This run uses the ASAP7 PDK with modified .lib files. The gates' delay, capacitance and power values were changed, so the results differ from those of the original ASAP7. The other PDK files (.lef, .gds, wire RC) are unchanged.

==> src/rtl/pc_fetch_pkg.sv <==
// Shared definitions for the instruction-fetch front end: fetch state
// encoding, the NOP filler word and the instruction alignment width.
package pc_fetch_pkg;

    typedef enum logic [1:0] {
        ST_BOOT = 2'b00,
        ST_RUN  = 2'b01,
        ST_TRAP = 2'b10
    } fetch_state_t;

    // RISC-V addi x0,x0,0, parked in IF/ID whenever it holds no valid word.
    localparam logic [31:0] NOP_INST_C = 32'h0000_0013;

    // Instructions are 4-byte aligned, so the low two PC bits are always zero.
    localparam int ALIGN_W = 2;

endpackage

==> src/rtl/pc_fetch_if_id_reg.sv <==
// IF/ID holding register. It loads a fetched word when told to advance,
// holds it under decode back-pressure and drops to an invalid NOP on flush.
// Flush has priority over load.
module if_id_reg
    import pc_fetch_pkg::*;
#(
    parameter int                     PC_LENGTH   = 32,
    parameter int                     INST_LENGTH = 32,
    parameter logic [INST_LENGTH-1:0] NOP_INST    = INST_LENGTH'(NOP_INST_C)
) (
    input  logic                   clk,
    input  logic                   rst,
    input  logic                   load,
    input  logic                   flush,
    input  logic [INST_LENGTH-1:0] in_inst,
    input  logic [PC_LENGTH-1:0]   in_pc,
    output logic                   valid,
    output logic [INST_LENGTH-1:0] inst,
    output logic [PC_LENGTH-1:0]   pc
);

    logic                   valid_r;
    logic [INST_LENGTH-1:0] inst_r;
    logic [PC_LENGTH-1:0]   pc_r;

    // Capture, hold or flush the pipeline word each cycle.
    always_ff @(posedge clk or posedge rst) begin
        if (rst) begin
            valid_r <= 1'b0;
            inst_r  <= NOP_INST;
            pc_r    <= {PC_LENGTH{1'b0}};
        end else if (flush) begin
            valid_r <= 1'b0;
            inst_r  <= NOP_INST;
        end else if (load) begin
            valid_r <= 1'b1;
            inst_r  <= in_inst;
            pc_r    <= in_pc;
        end
    end

    assign valid = valid_r;
    assign inst  = inst_r;
    assign pc    = pc_r;

endmodule

==> src/rtl/pc_fetch.sv <==
// Instruction-fetch front end: owns the program counter, the BOOT/RUN/TRAP
// state machine and redirect handling, and feeds the IF/ID register.
// Optional feature macro: PC_FETCH_MISALIGN_TRAP_EN (misaligned redirect
// targets trap instead of being silently aligned).
module pc_fetch
    import pc_fetch_pkg::*;
#(
    parameter int                     PC_LENGTH    = 32,
    parameter int                     INST_LENGTH  = 32,
    parameter logic [PC_LENGTH-1:0]   RESET_VECTOR = 32'h0000_0000,
    parameter logic [INST_LENGTH-1:0] NOP_INST     = 32'h0000_0013
) (
    input  logic                   clk,
    input  logic                   rst,
    output logic [PC_LENGTH-1:0]   PC,
    input  logic [INST_LENGTH-1:0] inst,
    input  logic                   redirect,
    input  logic [PC_LENGTH-1:0]   redirect_target,
    input  logic                   id_ready,
    output logic                   id_valid,
    output logic [INST_LENGTH-1:0] id_inst,
    output logic [PC_LENGTH-1:0]   id_pc,
    output logic                   fetch_fault,
    output logic [PC_LENGTH-1:0]   fault_pc
);

    localparam logic [PC_LENGTH-1:0] ALIGN_MASK =
        {{(PC_LENGTH-ALIGN_W){1'b1}}, {ALIGN_W{1'b0}}};
    localparam logic [PC_LENGTH-1:0] PC_STEP =
        {{(PC_LENGTH-3){1'b0}}, 3'b100};

    fetch_state_t           state_r;
    logic [PC_LENGTH-1:0]   pc_r;
    logic                   advance_s;
    logic                   load_s;
    logic                   flush_s;
    logic [PC_LENGTH-1:0]   aligned_target_s;

    assign advance_s        = !id_valid || id_ready;
    assign aligned_target_s = redirect_target & ALIGN_MASK;

`ifdef PC_FETCH_MISALIGN_TRAP_EN
    logic                   misaligned_s;
    logic                   fetch_fault_r;
    logic [PC_LENGTH-1:0]   fault_pc_r;

    assign misaligned_s = (redirect_target[ALIGN_W-1:0] != {ALIGN_W{1'b0}});
`endif

    // Decide whether IF/ID captures the memory word or is flushed this cycle.
    always_comb begin
        load_s  = 1'b0;
        flush_s = 1'b0;
        case (state_r)
            ST_RUN: begin
                if (redirect) begin
                    flush_s = 1'b1;
                end else if (advance_s) begin
                    load_s = 1'b1;
                end else begin
                    load_s = 1'b0;
                end
            end
            default: begin
                load_s  = 1'b0;
                flush_s = 1'b0;
            end
        endcase
    end

    // PC and state sequencing: one BOOT cycle, then sequential fetch with
    // redirects taking priority over decode back-pressure.
    always_ff @(posedge clk or posedge rst) begin
        if (rst) begin
            state_r <= ST_BOOT;
            pc_r    <= RESET_VECTOR;
`ifdef PC_FETCH_MISALIGN_TRAP_EN
            fetch_fault_r <= 1'b0;
            fault_pc_r    <= {PC_LENGTH{1'b0}};
`endif
        end else begin
            case (state_r)
                ST_BOOT: begin
                    state_r <= ST_RUN;
                end
                ST_RUN: begin
                    if (redirect) begin
`ifdef PC_FETCH_MISALIGN_TRAP_EN
                        if (misaligned_s) begin
                            state_r       <= ST_TRAP;
                            fetch_fault_r <= 1'b1;
                            fault_pc_r    <= redirect_target;
                        end else begin
                            pc_r <= aligned_target_s;
                        end
`else
                        pc_r <= aligned_target_s;
`endif
                    end else if (advance_s) begin
                        pc_r <= pc_r + PC_STEP;
                    end
                end
                ST_TRAP: begin
                    state_r <= ST_TRAP;
                end
                default: begin
                    state_r <= ST_BOOT;
                end
            endcase
        end
    end

    assign PC = pc_r;

`ifdef PC_FETCH_MISALIGN_TRAP_EN
    assign fetch_fault = fetch_fault_r;
    assign fault_pc    = fault_pc_r;
`else
    assign fetch_fault = 1'b0;
    assign fault_pc    = {PC_LENGTH{1'b0}};
`endif

    if_id_reg #(
        .PC_LENGTH   (PC_LENGTH),
        .INST_LENGTH (INST_LENGTH),
        .NOP_INST    (NOP_INST)
    ) u_if_id_reg (
        .clk     (clk),
        .rst     (rst),
        .load    (load_s),
        .flush   (flush_s),
        .in_inst (inst),
        .in_pc   (pc_r),
        .valid   (id_valid),
        .inst    (id_inst),
        .pc      (id_pc)
    );

endmodule

==> config.mk <==
export PLATFORM = asap7
export DESIGN_NAME = pc_fetch
export DESIGN_NICKNAME = d
export VERILOG_FILES = /design/src/rtl/pc_fetch_pkg.sv /design/src/rtl/pc_fetch_if_id_reg.sv /design/src/rtl/pc_fetch.sv
export SDC_FILE = /design/constraint.sdc
export NUM_CORES = 1
export LEC_CHECK = 0
export BUFFER_PORTS_ARGS = -buffer_cell BUFx2_ASAP7_75t_R
export CAP_MARGIN = 15
export CORE_MARGIN = 1
export CORE_UTILIZATION = 40
export CORNER = WC
export CTS_CLUSTER_DIAMETER = 8
export CTS_CLUSTER_SIZE = 12
export DETAILED_ROUTE_END_ITERATION = 7
export HOLD_SLACK_MARGIN = 5.0
export PLACE_DENSITY = 0.67
export RECOVER_POWER = 50
export SYNTH_ARGS = -nofsm -noshare
export SYNTH_HDL_FRONTEND = slang
export SYNTH_SLANG_ARGS = --single-unit
export TNS_END_PERCENT = 100
export WC_NLDM_LIB_FILES = /design/modified/asap7sc7p5t_AO_RVT_SS_nldm_211120.lib /design/modified/asap7sc7p5t_INVBUF_RVT_SS_nldm_220122.lib /design/modified/asap7sc7p5t_OA_RVT_SS_nldm_211120.lib /design/modified/asap7sc7p5t_SIMPLE_RVT_SS_nldm_211120.lib /design/modified/asap7sc7p5t_SEQ_RVT_SS_nldm_220123.lib
==> constraint.sdc <==
# times in ps, capacitances in fF
create_clock -name clk -period 1206 [get_ports clk]
set_input_delay 60.3 -clock clk [delete_from_list [all_inputs] [get_ports clk]]
set_output_delay 60.3 -clock clk [all_outputs]
set_load 1 [all_outputs]
==> asap7_excerpts/config.mk <==
# Some lines of asap7/config.mk
# A value set with ?= is a default, which the design's own settings replace.
export DONT_USE_CELLS          = *x1p*_ASAP7* *xp*_ASAP7*
export DONT_USE_CELLS          += SDF* ICG*
export MIN_ROUTING_LAYER       ?= M2
export MIN_CLK_ROUTING_LAYER   ?= M4
export MAX_ROUTING_LAYER       ?= M7
==> asap7_excerpts/tech.lef <==
# Some lines of asap7/lef/asap7_tech_1x_201209.lef
LAYER M1
  TYPE ROUTING ;
  DIRECTION VERTICAL ;
  PITCH 0.036 ;
  WIDTH 0.018 ;
END M1
LAYER M2
  TYPE ROUTING ;
  DIRECTION HORIZONTAL ;
  WIDTH 0.018 ;
  PITCH 0.045 0.036 ;
END M2
LAYER M3
  TYPE ROUTING ;
  DIRECTION VERTICAL ;
  PITCH 0.036 ;
  WIDTH 0.018 ;
END M3
LAYER M4
  TYPE ROUTING ;
  DIRECTION HORIZONTAL ;
  PITCH 0.048 ;
  WIDTH 0.024 ;
END M4
LAYER M5
  TYPE ROUTING ;
  DIRECTION VERTICAL ;
  PITCH 0.048 ;
  WIDTH 0.024 ;
END M5
LAYER M6
  TYPE ROUTING ;
  DIRECTION HORIZONTAL ;
  PITCH 0.064 ;
  WIDTH 0.032 ;
END M6
LAYER M7
  TYPE ROUTING ;
  DIRECTION VERTICAL ;
  PITCH 0.064 ;
  WIDTH 0.032 ;
  TYPE ROUTING ;
  DIRECTION VERTICAL ;
END M7
# Some lines of asap7/lef/asap7sc7p5t_28_R_1x_220121a.lef
SITE asap7sc7p5t
  CLASS CORE ;
  SIZE 0.054 BY 0.270 ;
END asap7sc7p5t
==> asap7_excerpts/setRC.tcl <==
# Some lines of asap7/setRC.tcl
# kohm/um and fF/um, for estimates until the routed wires are extracted.
set_layer_rc -layer M2 -resistance 4.62311E-02 -capacitance 1.84542E-01
set_layer_rc -layer M3 -resistance 3.63251E-02 -capacitance 1.53955E-01
set_layer_rc -layer M4 -resistance 2.03083E-02 -capacitance 1.89434E-01
set_layer_rc -layer M5 -resistance 1.93005E-02 -capacitance 1.71593E-01
set_layer_rc -layer M6 -resistance 1.18619E-02 -capacitance 1.76146E-01
set_layer_rc -layer M7 -resistance 1.25311E-02 -capacitance 1.47030E-01
set_wire_rc -signal -resistance 3.23151E-02 -capacitance 1.73323E-01
set_wire_rc -clock -resistance 5.13971E-02 -capacitance 1.44549E-01
==> asap7_excerpts/modified/cells.lib <==
/* modified .lib: these are not the original PDK's values */
/* An excerpt, not the whole library; the values are the modified ones that the flow read. Cells:
   for some kinds of gate, the type with the most instances after synthesis (run 1). Some cells of
   the worst setup path after synthesis (run 1) are included. Delay tables are given for some arcs
   of that path, cut to the rows and columns near its slews and loads. Further tables are examples,
   with their first few index points only. Units and nominal conditions, the same in each file, are
   given once. Other cells, attributes and tables are omitted. */
/* /design/modified/asap7sc7p5t_AO_RVT_SS_nldm_211120.lib (modified) */
library (asap7sc7p5t_AO_RVT_SS_nldm_211120) {
  delay_model : table_lookup;
  capacitive_load_unit (1,ff);
  leakage_power_unit : "1pW";
  time_unit : "1ps";
  voltage_unit : "1V";
  nom_voltage : 0.63;
  lu_table_template (delay_template_7x7_x1) {
    variable_1 : input_net_transition;
    variable_2 : total_output_net_capacitance;
  }
  cell (AO21x1_ASAP7_75t_R) {
    area : 0.08748;
    leakage_power () {
      value : 797.785;
    }
    pin (Y) {
      direction : output;
      function : "(A1 * A2) + (B)";
      max_capacitance : 46.08;
    }
    pin (A1) {
      direction : input;
      capacitance : 0.648278;
    }
    pin (A2) {
      direction : input;
      capacitance : 0.665598;
    }
    pin (B) {
      direction : input;
      capacitance : 0.666718;
    }
  }
  cell (AOI21x1_ASAP7_75t_R) {
    area : 0.11664;
    pin (Y) {
      direction : output;
      function : "(!A1 * !B) + (!A2 * !B)";
      max_capacitance : 23.04;
      timing () {
        related_pin : "A2";
        timing_sense : negative_unate;
        timing_type : combinational;
        cell_rise (delay_template_7x7_x1) {
          index_1 ("10, 20, 40");
          index_2 ("0.36, 0.72");
          values ( \
            "21.0003, 24.5438", \
            "24.8002, 28.4214", \
            "30.1416, 34.4916" \
          );
        }
      }
    }
    pin (A1) {
      direction : input;
      capacitance : 1.29711;
    }
    pin (A2) {
      direction : input;
      capacitance : 1.11554;
    }
    pin (B) {
      direction : input;
      capacitance : 1.3436;
    }
  }
}
/* /design/modified/asap7sc7p5t_INVBUF_RVT_SS_nldm_220122.lib (modified) */
library (asap7sc7p5t_INVBUF_RVT_SS_nldm_211120) {
  lu_table_template (delay_template_7x7_x1) {
    variable_1 : input_net_transition;
    variable_2 : total_output_net_capacitance;
  }
  power_lut_template (power_template_7x7_x1) {
    variable_1 : input_transition_time;
    variable_2 : total_output_net_capacitance;
  }
  cell (BUFx12f_ASAP7_75t_R) {
    area : 0.26244;
    pin (Y) {
      direction : output;
      function : "A";
      max_capacitance : 368.64;
      timing () {
        related_pin : "A";
        timing_sense : positive_unate;
        timing_type : combinational;
        cell_fall (delay_template_7x7_x1) {
          index_1 ("20, 40");
          index_2 ("5.76, 11.52");
          values ( \
            "46.2043, 51.7388", \
            "57.0893, 62.7508" \
          );
        }
      }
    }
    pin (A) {
      direction : input;
      capacitance : 2.58919;
    }
  }
  cell (BUFx2_ASAP7_75t_R) {
    area : 0.0729;
    leakage_power () {
      value : 810.937;
    }
    pin (Y) {
      direction : output;
      function : "A";
      max_capacitance : 92.16;
      internal_power () {
        related_pin : "A";
        rise_power (power_template_7x7_x1) {
          index_1 ("5, 10, 20");
          index_2 ("1.44, 2.88");
          values ( \
            "0.0862684, 0.0901977", \
            "0.0850758, 0.0888735", \
            "0.0824519, 0.0856699" \
          );
        }
      }
    }
    pin (A) {
      direction : input;
      capacitance : 0.602735;
    }
  }
  cell (INVx1_ASAP7_75t_R) {
    area : 0.04374;
    leakage_power () {
      value : 367.722;
    }
    pin (Y) {
      direction : output;
      function : "!A";
      max_capacitance : 46.08;
      timing () {
        related_pin : "A";
        timing_sense : negative_unate;
        timing_type : combinational;
        cell_rise (delay_template_7x7_x1) {
          index_1 ("5, 10, 20");
          index_2 ("0.72, 1.44");
          values ( \
            "10.5322, 15.5007", \
            "12.4078, 17.4106", \
            "16.1226, 21.2305" \
          );
        }
      }
      internal_power () {
        related_pin : "A";
        rise_power (power_template_7x7_x1) {
          index_1 ("5, 10");
          index_2 ("0.72, 1.44, 2.88");
          values ( \
            "0.0814966, 0.0827547, 0.0836491", \
            "0.079167, 0.0809602, 0.0820145" \
          );
        }
      }
    }
    pin (A) {
      direction : input;
      capacitance : 0.578766;
    }
  }
}
/* /design/modified/asap7sc7p5t_OA_RVT_SS_nldm_211120.lib (modified) */
library (asap7sc7p5t_OA_RVT_SS_nldm_211120) {
  lu_table_template (delay_template_7x7_x1) {
    variable_1 : input_net_transition;
    variable_2 : total_output_net_capacitance;
  }
  cell (OA21x2_ASAP7_75t_R) {
    area : 0.10206;
    leakage_power () {
      value : 2221.16;
    }
    pin (Y) {
      direction : output;
      function : "(A1 * B) + (A2 * B)";
      max_capacitance : 92.16;
      timing () {
        related_pin : "A1";
        timing_sense : positive_unate;
        timing_type : combinational;
        cell_rise (delay_template_7x7_x1) {
          index_1 ("5, 10, 20");
          index_2 ("1.44, 2.88, 5.76");
          values ( \
            "29.5934, 35.2795, 45.2041", \
            "31.0938, 36.7878, 46.7156", \
            "34.4771, 40.1439, 50.0793" \
          );
        }
      }
    }
    pin (A1) {
      direction : input;
      capacitance : 0.528395;
    }
    pin (A2) {
      direction : input;
      capacitance : 0.559212;
    }
    pin (B) {
      direction : input;
      capacitance : 0.547556;
    }
  }
}
/* /design/modified/asap7sc7p5t_SIMPLE_RVT_SS_nldm_211120.lib (modified) */
library (asap7sc7p5t_SIMPLE_RVT_SS_nldm_211120) {
  lu_table_template (delay_template_7x7_x1) {
    variable_1 : input_net_transition;
    variable_2 : total_output_net_capacitance;
  }
  cell (AND2x2_ASAP7_75t_R) {
    area : 0.08748;
    leakage_power () {
      value : 1377.66;
    }
    pin (Y) {
      direction : output;
      function : "(A * B)";
      max_capacitance : 92.16;
      timing () {
        related_pin : "A";
        timing_sense : positive_unate;
        timing_type : combinational;
        cell_rise (delay_template_7x7_x1) {
          index_1 ("5, 10, 20");
          index_2 ("1.44, 2.88");
          values ( \
            "26.0651, 31.2914", \
            "27.3786, 32.6023", \
            "29.7915, 34.999" \
          );
        }
      }
    }
    pin (A) {
      direction : input;
      capacitance : 0.447496;
    }
    pin (B) {
      direction : input;
      capacitance : 0.490388;
    }
  }
  cell (NAND2x1_ASAP7_75t_R) {
    area : 0.08748;
    leakage_power () {
      value : 724.129;
    }
    pin (Y) {
      direction : output;
      function : "(!A) + (!B)";
      max_capacitance : 46.08;
      timing () {
        related_pin : "A";
        timing_sense : negative_unate;
        timing_type : combinational;
        cell_rise (delay_template_7x7_x1) {
          index_1 ("5, 10");
          index_2 ("0.72, 1.44");
          values ( \
            "19.3231, 25.4502", \
            "21.4456, 27.6253" \
          );
        }
      }
    }
    pin (A) {
      direction : input;
      capacitance : 1.23936;
    }
    pin (B) {
      direction : input;
      capacitance : 1.23875;
    }
  }
  cell (NOR2x1_ASAP7_75t_R) {
    area : 0.08748;
    leakage_power () {
      value : 1203.75;
    }
    pin (Y) {
      direction : output;
      function : "(!A * !B)";
      max_capacitance : 46.08;
      timing () {
        related_pin : "A";
        timing_sense : negative_unate;
        timing_type : combinational;
        cell_rise (delay_template_7x7_x1) {
          index_1 ("5, 10, 20");
          index_2 ("0.72, 1.44");
          values ( \
            "12.1319, 16.1775", \
            "13.5518, 17.6274", \
            "16.0099, 20.116" \
          );
        }
      }
    }
    pin (A) {
      direction : input;
      capacitance : 0.902597;
    }
    pin (B) {
      direction : input;
      capacitance : 0.917428;
    }
  }
  cell (OR3x1_ASAP7_75t_R) {
    area : 0.08748;
    leakage_power () {
      value : 769.114;
    }
    pin (Y) {
      direction : output;
      function : "(A) + (B) + (C)";
      max_capacitance : 46.08;
    }
    pin (A) {
      direction : input;
      capacitance : 0.554671;
    }
    pin (B) {
      direction : input;
      capacitance : 0.516012;
    }
    pin (C) {
      direction : input;
      capacitance : 0.516538;
    }
  }
  cell (OR5x2_ASAP7_75t_R) {
    area : 0.13122;
    pin (Y) {
      direction : output;
      function : "(A) + (B) + (C) + (D) + (E)";
      max_capacitance : 92.16;
      timing () {
        related_pin : "D";
        timing_sense : positive_unate;
        timing_type : combinational;
        cell_fall (delay_template_7x7_x1) {
          index_1 ("40, 80, 160");
          index_2 ("1.44, 2.88, 5.76");
          values ( \
            "121.4, 132.154, 148.78", \
            "129.033, 139.754, 156.405", \
            "140.637, 151.853, 168.633" \
          );
        }
      }
    }
    pin (A) {
      direction : input;
      capacitance : 0.487202;
    }
    pin (B) {
      direction : input;
      capacitance : 0.436394;
    }
    pin (C) {
      direction : input;
      capacitance : 0.434725;
    }
    pin (D) {
      direction : input;
      capacitance : 0.437093;
    }
    pin (E) {
      direction : input;
      capacitance : 0.475226;
    }
  }
  cell (TIEHIx1_ASAP7_75t_R) {
    area : 0.04374;
    leakage_power () {
      value : 0.598116;
    }
    pin (H) {
      direction : output;
      function : "1";
    }
  }
  cell (XNOR2x2_ASAP7_75t_R) {
    area : 0.16038;
    leakage_power () {
      value : 2591.17;
    }
    pin (Y) {
      direction : output;
      function : "(A * B) + (!A * !B)";
      max_capacitance : 92.16;
      timing () {
        related_pin : "A";
        timing_sense : positive_unate;
        timing_type : combinational;
        when : "B";
        cell_rise (delay_template_7x7_x1) {
          index_1 ("5, 10, 20");
          index_2 ("1.44, 2.88");
          values ( \
            "49.6279, 58.7867", \
            "51.6875, 60.8496", \
            "55.7468, 64.8921" \
          );
        }
      }
    }
    pin (A) {
      direction : input;
      capacitance : 1.25405;
    }
    pin (B) {
      direction : input;
      capacitance : 1.19372;
    }
  }
}
/* /design/modified/asap7sc7p5t_SEQ_RVT_SS_nldm_220123.lib (modified) */
library (asap7sc7p5t_SEQ_RVT_SS_nldm_220123) {
  lu_table_template (delay_template_7x7) {
    variable_1 : input_net_transition;
    variable_2 : total_output_net_capacitance;
  }
  power_lut_template (passive_power_template_7x1) {
    variable_1 : input_transition_time;
  }
  cell (DFFASRHQNx1_ASAP7_75t_R) {
    area : 0.37908;
    leakage_power () {
      value : 1922.11;
    }
    pin (QN) {
      direction : output;
      function : "IQN";
      max_capacitance : 46.08;
      timing () {
        related_pin : "CLK";
        timing_sense : non_unate;
        timing_type : rising_edge;
        cell_fall (delay_template_7x7) {
          index_1 ("5, 10");
          index_2 ("1.44, 2.88");
          values ( \
            "88.8014, 102.855", \
            "90.6361, 104.692" \
          );
        }
      }
    }
    pin (CLK) {
      direction : input;
      capacitance : 0.512099;
      internal_power () {
        when : "(!D * !RESETN * !SETN * !QN)";
        rise_power (passive_power_template_7x1) {
          index_1 ("5, 10, 20");
          values ( \
            "0.203777, 0.202268, 0.199878" \
          );
        }
      }
    }
    pin (D) {
      direction : input;
      capacitance : 0.622817;
    }
    pin (RESETN) {
      direction : input;
      capacitance : 0.830749;
    }
    pin (SETN) {
      direction : input;
      capacitance : 1.21116;
    }
    ff (IQN,IQNN) {
      clear : "!SETN";
      clocked_on : "CLK";
      next_state : "!D";
      preset : "!RESETN";
    }
  }
}
# results with the modified .lib
=== Word level (Yosys, flattened, before mapping) ===
Index checks and enable logic that the tools add are counted.

* Register bits: 99

* Add/sub/neg operators: 1
* Equal/unequal tests: 2
* Muxes and demuxes: 12
* Bitwise gates (word level): 1
* Reduce and logical (&&, ||, !) cells: 7

{| class="wikitable"
|+ Operators with widths
! kind !! count
|-
| $mux W32 || 4
|-
| $add A32 B3 Y32 const B || 1
|-
| $mux W1 || 7
|-
| $pmux W2 S3 || 1
|-
| $reduce_and A2 Y1 || 2
|-
| $reduce_bool A2 Y1 || 2
|-
| $eq A2 B1 Y1 const B || 1
|-
| $eq A2 B2 Y1 const B || 1
|-
| $logic_not A2 Y1 || 1
|-
| $logic_not A1 Y1 || 1
|-
| $logic_or A1 B1 Y1 || 1
|-
| $not A1 Y1 || 1
|}

=== Logic depth before layout (Yosys ltp) ===
Gate-level depths: netlist (run 1).

* Depth after elaboration: 7
* Depth in mapped cells: 8
* Mapped depth without buffers: 5

=== Hierarchy ===
A second synthesis (run 1) with hierarchy kept.

* Cells, all modules: 607
* Area total of the unflattened synthesis: 82.552 um2

{| class="wikitable"
|+ By module, submodules not included
! module !! instances !! cells an instance !! area an instance (um2) !! sequential area each (um2)
|-
| if_id_reg || 1 || 315 || 47.298 || 24.640
|-
| pc_fetch || 1 || 292 || 35.254 || 12.131
|}

=== Worst setup path before layout (run 1) ===
No wires, ideal clock.

* Kind: register to register
* Start: register pc_r[5] (netlist: PC[5])
* End: register pc_r[25] (netlist: PC[25])
* Arrival: 648.8 ps
* Required time: 1164.5 ps
* Slack: 515.8 ps
* Cell stages (with the launch flop): 8
* Path buffers: 2
* Path through: DFFASRHQNx1 > OR5x2 > OR5x1 > BUFx6f > BUFx12f > OR5x1 > AO21x1 > AOI21x1

* Cells in the longest elaborated chain, start to end: 3

{| class="wikitable"
|+ RTL lines
! what !! RTL line !! RTL
|-
| from (decl) || pc_fetch.sv:33 || <nowiki>logic [PC_LENGTH-1:0] pc_r;</nowiki>
|-
| from (signal assigned) || pc_fetch.sv:97 || <nowiki>pc_r <= aligned_target_s;</nowiki>
|-
| from (signal assigned) || pc_fetch.sv:100 || <nowiki>pc_r <= pc_r + PC_STEP;</nowiki>
|-
| $add A32 B3 Y32 || pc_fetch.sv:100 ||
|-
| $mux W32 || pc_fetch.sv:99 || <nowiki>end else if (advance_s) begin</nowiki>
|-
| $mux W32 || pc_fetch.sv:87 || <nowiki>if (redirect) begin</nowiki>
|}

Every way passes these cells. The select of a mux whose other input is x is not followed.
A chain may end at the register's enable or synchronous reset.

=== Worst setup path after layout (run 1) ===
* Start: register pc_r[2] (netlist: PC[2])
* End: register pc_r[31] (netlist: PC[31])

Same word-level chain as after synthesis.

=== Use of the excerpt's cells after synthesis (run 1) ===
{| class="wikitable"
|+ Cells by type
! cell !! count !! total area (um2)
|-
| INVx1 || 106 || 4.636
|-
| DFFASRHQNx1 || 95 || 36.013
|-
| BUFx2 || 69 || 5.030
|-
| AO21x1 || 53 || 4.636
|-
| OA21x2 || 43 || 4.389
|-
| OR3x1 || 23 || 2.012
|-
| NOR2x1 || 13 || 1.137
|-
| AND2x2 || 10 || 0.875
|-
| AOI21x1 || 6 || 0.700
|-
| NAND2x1 || 5 || 0.437
|-
| OR5x2 || 2 || 0.262
|-
| BUFx12f || 1 || 0.262
|-
| XNOR2x2 || 1 || 0.160
|-
| TIEHIx1 || 1 || 0.044
|-
| other types (19) || 108 || 13.195
|-
| total || 536 || 73.789
|}

=== Cell delays on the worst setup path before layout (run 1) ===
No wires, ideal clock.

* Kind: register to register
* Clock arrival at the launching flip-flop: 0.0 ps

{| class="wikitable"
|+ Arcs
! cell !! pins !! transitions !! input slew (ps) !! fanout !! load capacitance (fF) !! cell delay (ps) !! arrival at the output (ps)
|-
| DFFASRHQNx1 || CLK->QN || rise->fall || 0.0 || 4 || 2.72 || 99.4 || 99.4
|-
| OR5x2 || D->Y || fall->fall || 57.8 || 6 || 3.20 || 137.4 || 236.9
|-
| OR5x1 || C->Y || fall->fall || 56.9 || 1 || 1.33 || 108.6 || 345.5
|-
| BUFx6f || A->Y || fall->fall || 44.2 || 8 || 6.17 || 64.5 || 410.0
|-
| BUFx12f || A->Y || fall->fall || 29.4 || 10 || 7.78 || 53.3 || 463.3
|-
| OR5x1 || D->Y || fall->fall || 23.7 || 1 || 0.67 || 96.0 || 559.3
|-
| AO21x1 || A2->Y || fall->fall || 34.4 || 1 || 1.11 || 59.3 || 618.6
|-
| AOI21x1 || A2->Y || fall->rise || 29.2 || 1 || 0.62 || 30.1 || 648.8
|}

* Arrival: 648.8 ps
* Required time: 1164.5 ps
* Slack: 515.8 ps

# results with the modified .lib
==> qor.yml, run 1 <==
timing:
  setup_viol_count_final: 0
  setup_tns_ps: 0
  fmax_ghz: 1.34
  fin_crit_ps: 748
  min_period_over_period: 0.620
  tightestPinTransition_ps: 589
  fin_skew_ps: 15.3
  hold_viol_final: 0
  rsz0062_at_grt: "no"
  slew_headroom: -0.840
  maxSlewViolCount: 80
routing:
  routed_wl_mm: 1.91
  post_drt_wl_per_cell_um: 1.95
  vias: 6261
  firstDrtPassIters: 4
  drc: 0
  viasPerCell: 6.37
  drtIter0Drc: 152
  ant_nets: 0
clock_network:
  path_clk_slew_ps: 76
  clock_latency_ps: 172
  htree_levels: 3
  cts_tree: "built"
  cts_inserted_buffers: 9
  cts_root_buf: "BUFx4"
  post_cts.repair.setup_buffers: 0
  clock_path_buffers: 2
  clock-sinks: 95
critical_path:
  arrival_ps: 913
  r2r-start: "PC[2]"
  critPathMaxFanout: 17
  critPathTopFamily: "simple AND/OR/NAND/NOR gates"
  worstReg2RegEnd: "PC[31]"
  critPathBufInv: 1
  end_kind: "register"
  crit_slowest_cell: "OR5x2"
  startpoint: "PC[2]"
  path_cells: "OR5x2 > OR5x1 > BUFx2 > OR4x1 > AO21x1 > AO22x1"
  startpoint_type: "register"
  crit_required_ps: 1372
  cp-endpoint: "PC[31]"
  cp_slowest_stage_delay_ps: 138
  reg2reg_slack_ps: 458
  rr_worst_depth: 6
  worst-setup-path-type: "register to register"
  worstSetupPathDepth: 6
power_and_ir_drop:
  pwr-share-comb: 0.296
  switchingPower_mw: 0.0584
  p_leak_nw: 452
  power_frac_clock: 0.247
  swShare: 0.381
  peakVddDrop_mv: 0.498
  total_power_mw: 0.153
  p_per_area_mw_per_mm2: 1550
  pwr-share-seq: 0.456
  p_int_mw: 0.0945
synth:
  ys_seq_area_frac: 0.488
  netlist_area_um2: 73.8
  synth_cell_types: 33
  yosysWarningCount: 1
  netlist.area_leader.share: 0.488
  yosysMostFrequentCell: "INVx1"
  avgSynthCellArea_um2: 0.138
  yosys.area.top_type: "DFFASRHQNx1"
  ys_async_sr_fraction: 1.00
  synthFlopType: "DFFASRHQNx1"
  syn_inst: 536
  synth_commonest_cells: "INVx1 (106), DFFASRHQNx1 (95), BUFx2 (69)"
  ys_ff_latch: 95
  synthTopCellsByArea: "DFFASRHQNx1 (49%), AO22x1 (8.4%), BUFx2 (6.8%)"
die:
  initial_core_util: 0.403
  ios: 198
  dieArea_um2: 243
  die_w_um: 15.6
  core_area_um2: 183
  die_height_um: 15.6
  rows: 50
global_route:
  grt_pass1_wl_mm: 2.98
  grt_max_degree: 43
  grt_pass1_vias: 6208
  track_usage: 0.0950
  gr-total-overflow: 0
cells_and_area:
  fill_cells: 978
  seq_area_um2: 36.0
  utilization: 0.539
  fin_nets: 946
  multi_input_area_um2: 27.3
  fin_cells: 983
  syn2layout_area_growth_pct: 33.8
  drive_gt1_frac: 0.405
  finalInstanceArea_um2: 98.7
  antenna_cells: 0
placed_design:
  portBuffers: 158
  placed_cells: 861
  place_area_um2: 89.1
  gp_congestion: 0.534
  hpwl_mm: 1.34
status:
  status: "complete, but fails checks"
  violations: "slew limit"
run:
  max_cap_violations: 0
min_path:
  min_path_type: "input pin to register"
  min_from: "redirect_target[14]"
[routing by layer]
metal	GRT usage	part of all wire	vias to the layer above	routed length [um]
M4	0.0227	0.098	125	188
M5	0.0395	0.060	0	114
M2	0.208	0.35	3377	674
M1	-	-	2318	-
M3	0.194	0.49	441	936
M7	0	0	-	0
M6	0	0	0	0
[kinds of logic (layout without fill, tap and decap cells)]
logic type             Yosys count  in the layout  share of synthesized area
AO/OA/AOI/OAI                  178            178                      0.264
XOR/XNOR                         1              1                    0.00217
buffers and inverters          180            397                      0.141
flip-flops                      95             95                      0.488
other                            2            132                    0.00119
AND/OR/NAND/NOR                 80             80                      0.103
[cells in the final DEF (no fill, tap or decap), drive strengths merged]
cell type and n:
TIELO 37, OA21 43, AO22 47, DFFASRHQN 95
OR3 23, TIEHI 95, AND3 6, OR2 4
OR4 10, NAND2 5, AO32 12, AOI21 6
OR5 6, NOR2 13, AND2 10, INV 110
AO221 5, OAI22 1, AOI22 1, XNOR2 1
CKINVDC 2, OA211 6, AO21 53, NOR3 2
NAND3 1, OAI21 4, BUF 285
[repair_timing]
item,CTS,global route
gates resized for setup,0,0
hold buffers,103,3
hold endpoints to repair,95,5
[per-stage QoR]
step                      hold slack (ps)  worst slack [ps]
after floorplan                      75.4               417
after global placement               87.5               465
after detailed placement             90.0               452
after CTS                            5.07               460
after global routing                 8.88               439
final                                19.2               458
[power groups by stage]
| stage | registers [mW] | clock network, mW | logic, mW |
|---|---|---|---|
| floorplan | 0.0711 | 0 | 0.0312 |
| global placement | 0.0714 | 0 | 0.0413 |
| detailed placement | 0.0716 | 0 | 0.0418 |
| CTS | 0.0699 | 0.0385 | 0.0454 |
| global route | 0.0706 | 0.0407 | 0.0483 |
| finish | 0.0700 | 0.0379 | 0.0455 |
[registers in the layout, indices dropped and copies added, names as in the netlist]
register	count
state_r	2
PC	30
u_if_id_reg.valid	1
u_if_id_reg.inst	32
u_if_id_reg.pc	30
[worst min-delay path by stage]
stage                     cells after the start          to
final                                         4      PC[14]
after global routing                          4      PC[14]
after CTS                                     5      PC[31]
after detailed placement                      0  state_r[0]
after global placement                        0  state_r[0]
after floorplan                               2       PC[4]
[worst reg2reg max path, stage delays in order, from the launching register on]
cell         delay [ps]
DFFASRHQNx1         136
OR5x2               139
OR5x1               105
BUFx2               113
OR4x1               120
AO21x1               63
AO22x1               66
[layout make-up]
cell class,instances,area share
inverters,106,0.0473
clock buffers,10,0.0111
tie cells,132,0.0585
clock inverters,6,0.00901
multi-input cells,259,0.276
well taps,100,0.0295
flip-flops and latches,95,0.365
repair buffers,275,0.204
Power figures use the tool's default switching activity.
==> inputs of run 2 (changes only) <==
==> constraint.sdc (replaced) <==
# times in ps, capacitances in fF
create_clock -name clk -period 702 [get_ports clk]
set_input_delay 35.1 -clock clk [delete_from_list [all_inputs] [get_ports clk]]
set_output_delay 35.1 -clock clk [all_outputs]
set_load 1 [all_outputs]
# results with the modified .lib
==> run 2 against run 1 <==
The run still ends with slew limit unresolved. Sequential cell count unchanged. Cell count increased by 6.3%. Hold slack got worse by 1.8 ps. Combinational power increased by 84%. Power increased by 76%. Sequential power increased by 70%. Clock power increased by 79%. Global-route usage increased by 0.53 points. Die area unchanged. Via count increased by 5.9%. First-iteration DRC count increased by 17%. Setup slack got worse by 440 ps. Highest routed layer unchanged.
==> qor.yml, run 2 (same netlist as run 1, synthesis figures left out) <==
critical_path:
  end_kind: "register"  # unchanged
  worst-setup-path-type: "register to register"  # unchanged
  reg2reg_slack_ps: 14  # was 458 ps
  arrival_ps: 826  # was 913 ps
  startpoint_type: "register"  # unchanged
  rr_worst_depth: 6  # unchanged
  r2r-start: "PC[6]"  # was PC[2]
  critPathMaxFanout: 15  # was 17
  worstReg2RegEnd: "PC[16]"  # was PC[31]
  crit_required_ps: 840  # was 1372 ps
routing:
  wl_m4_um: 190  # was 188 um
  post_drt_wl_per_cell_um: 1.92  # was 1.95 um
  wirelength_m2_um: 703  # was 674 um
  drtIter0Drc: 178  # was 152
  ant_nets: 0  # unchanged
  drc: 0  # unchanged
  routed_wl_mm: 2.01  # was 1.91 mm
  viasPerCell: 6.35  # was 6.37
  wl_m3_um: 991  # was 936 um
  top_layer: "M5"  # unchanged
  firstDrtPassIters: 4  # unchanged
  vias: 6632  # was 6261
die:
  die_w_um: 15.6  # unchanged
  dieArea_um2: 243  # unchanged
  die_height_um: 15.6  # unchanged
  initial_core_util: 0.403  # unchanged
  rows: 50  # unchanged
  ios: 198  # unchanged
  core_area_um2: 183  # unchanged
cells_and_area:
  fin_nets: 1009  # was 946
  antenna_cells: 0  # unchanged
  largest_reg_flops: 32  # unchanged
  syn2layout_area_growth_pct: 40.0  # was 33.8%
  finalInstanceArea_um2: 103  # was 98.7 um^2
  final_cell_mix: "BUFx2 (332), INVx1 (106), DFFASRHQNx1 (95), TIEHIx1 (95), AO21x1 (53)"  # was BUFx2 (272), INVx1 (107), DFFASRHQNx1 (95), TIEHIx1 (95), AO21x1 (53)
  drive_gt1_frac: 0.447  # was 0.405
  final_common_cell: "BUFx2"  # unchanged
global_route:
  grt_pass1_wl_mm: 3.15  # was 2.98 mm
  gr-total-overflow: 0  # unchanged
  track_usage: 0.100  # was 0.0950
  grt_pass1_vias: 6398  # was 6208
  grt_max_degree: 70  # was 43
power_and_ir_drop:
  peakVddDrop_mv: 1.06  # was 0.498 mV
  p_per_area_mw_per_mm2: 2620  # was 1550 mW/mm^2
  p_leak_nw: 490  # was 452 nW
min_path:
  min_from: "inst[1]"  # was redirect_target[14]
  hold_end: "u_if_id_reg.inst[1]"  # was PC[14]
  holdPathStages: 4  # unchanged
  min_path_type: "input pin to register"  # unchanged
clock_network:
  clock-sinks: 95  # unchanged
  htree_levels: 3  # unchanged
  cts_inserted_buffers: 9  # unchanged
  clock_latency_ps: 171  # was 172 ps
  cts_tree: "built"  # unchanged
  cts_root_buf: "BUFx4"  # unchanged
  path_clk_slew_ps: 73  # was 76 ps
  clock_path_buffers: 2  # unchanged
timing:
  min_period_over_period: 0.980  # was 0.620
  setup_tns_ps: 0  # unchanged
  tightestPinTransition_ps: 333  # was 589 ps
  hold_viol_final: 0  # unchanged
  maxSlewViolCount: 28  # was 80
  fin_skew_ps: 14.5  # was 15.3 ps
  fin_crit_ps: 688  # was 748 ps
  rsz0062_at_grt: "no"  # unchanged
  slew_headroom: -0.0400  # was -0.840
  setup_viol_count_final: 0  # unchanged
  fmax_ghz: 1.45  # was 1.34 GHz
run:
  max_cap_violations: 0  # unchanged
placed_design:
  hpwl_mm: 1.34  # about the same
  place_area_um2: 90.1  # was 89.1 um^2
  gp_congestion: 0.534  # about the same
  portBuffers: 158  # unchanged
status:
  violations: "slew limit"  # unchanged
  status: "complete, but fails checks"  # unchanged
run 2: cell types whose count changed in the layout (fill, tap and decap cells not counted):
cell and delta:
INVx5 +1, BUFx6f +1, INVx3 -1, BUFx12f +1, BUFx2 +60, BUFx5 +2
INVx1 -1, CKINVDCx5p33 -2, OR5x2 +1, BUFx8 +1, INVx6 +1, OR5x1 -1
INVx4 -1
run 2: where the power goes:
group	internal, mW	total [mW]	leakage, nW	switching (mW)
registers	0.111	0.119	111	0.00756
logic	0.0367	0.0839	366	0.0468
clock network	0.0210	0.0677	13.1	0.0467
run 2: final cells by class:
cell class	count	area, um^2
inverters	106	4.72
tie cells	132	5.77
clock inverters	3	0.204
clock buffers	12	1.53
multi-input cells	259	27.3
well taps	100	2.92
flip-flops and latches	95	36.0
repair buffers	338	24.8
fillers	1023	79.7
run 2: what timing repair did:
action | 4_1_cts | 5_1_grt
hold buffers | 151 | 5
setup endpoints to repair | 1 | 1
setup buffers | 0 | 2
pin swaps | 0 | 1
hold endpoints to repair | 130 | 7
resized for setup | 1 | 0
run 2: per-layer routing:
| metal | up-vias | global-route usage |
|---|---|---|
| M3 | 498 | 0.208 |
| M2 | 3548 | 0.217 |
| M7 | - | 0 |
| M4 | 143 | 0.0232 |
| M1 | 2443 | - |
| M5 | 0 | 0.0413 |
| M6 | 0 | 0 |
run 2: critical path, cell delays in order (launching register included):
cell	delay, ps
DFFASRHQNx1	115
OR5x2	131
OR5x2	177
BUFx2	100
NOR2x1	22
AO22x1	54
AO22x1	56
run 2: how the worst max path moves through the flow:
stage          start      to  slack, ps
6_report       PC[6]  PC[16]         14
3_3_place_gp   PC[6]  PC[16]          6
4_1_cts        PC[6]  PC[16]         17
5_1_grt        PC[6]  PC[16]          2
3_5_place_dp   PC[6]  PC[16]         -1
2_1_floorplan  PC[5]  PC[25]         12
run 2: metrics by stage:
step,setup slack [ps],utilization,cells,total power [mW],hold slack [ps]
after global routing,1.81,0.564,1045,0.281,5.13
after floorplan,11.8,-,666,0.175,50.2
final,14.2,0.564,1045,0.271,17.4
after CTS,17.4,0.562,1038,0.270,5.08
after global placement,5.99,0.492,872,0.195,88.0
after detailed placement,-1.11,0.492,872,0.196,88.4
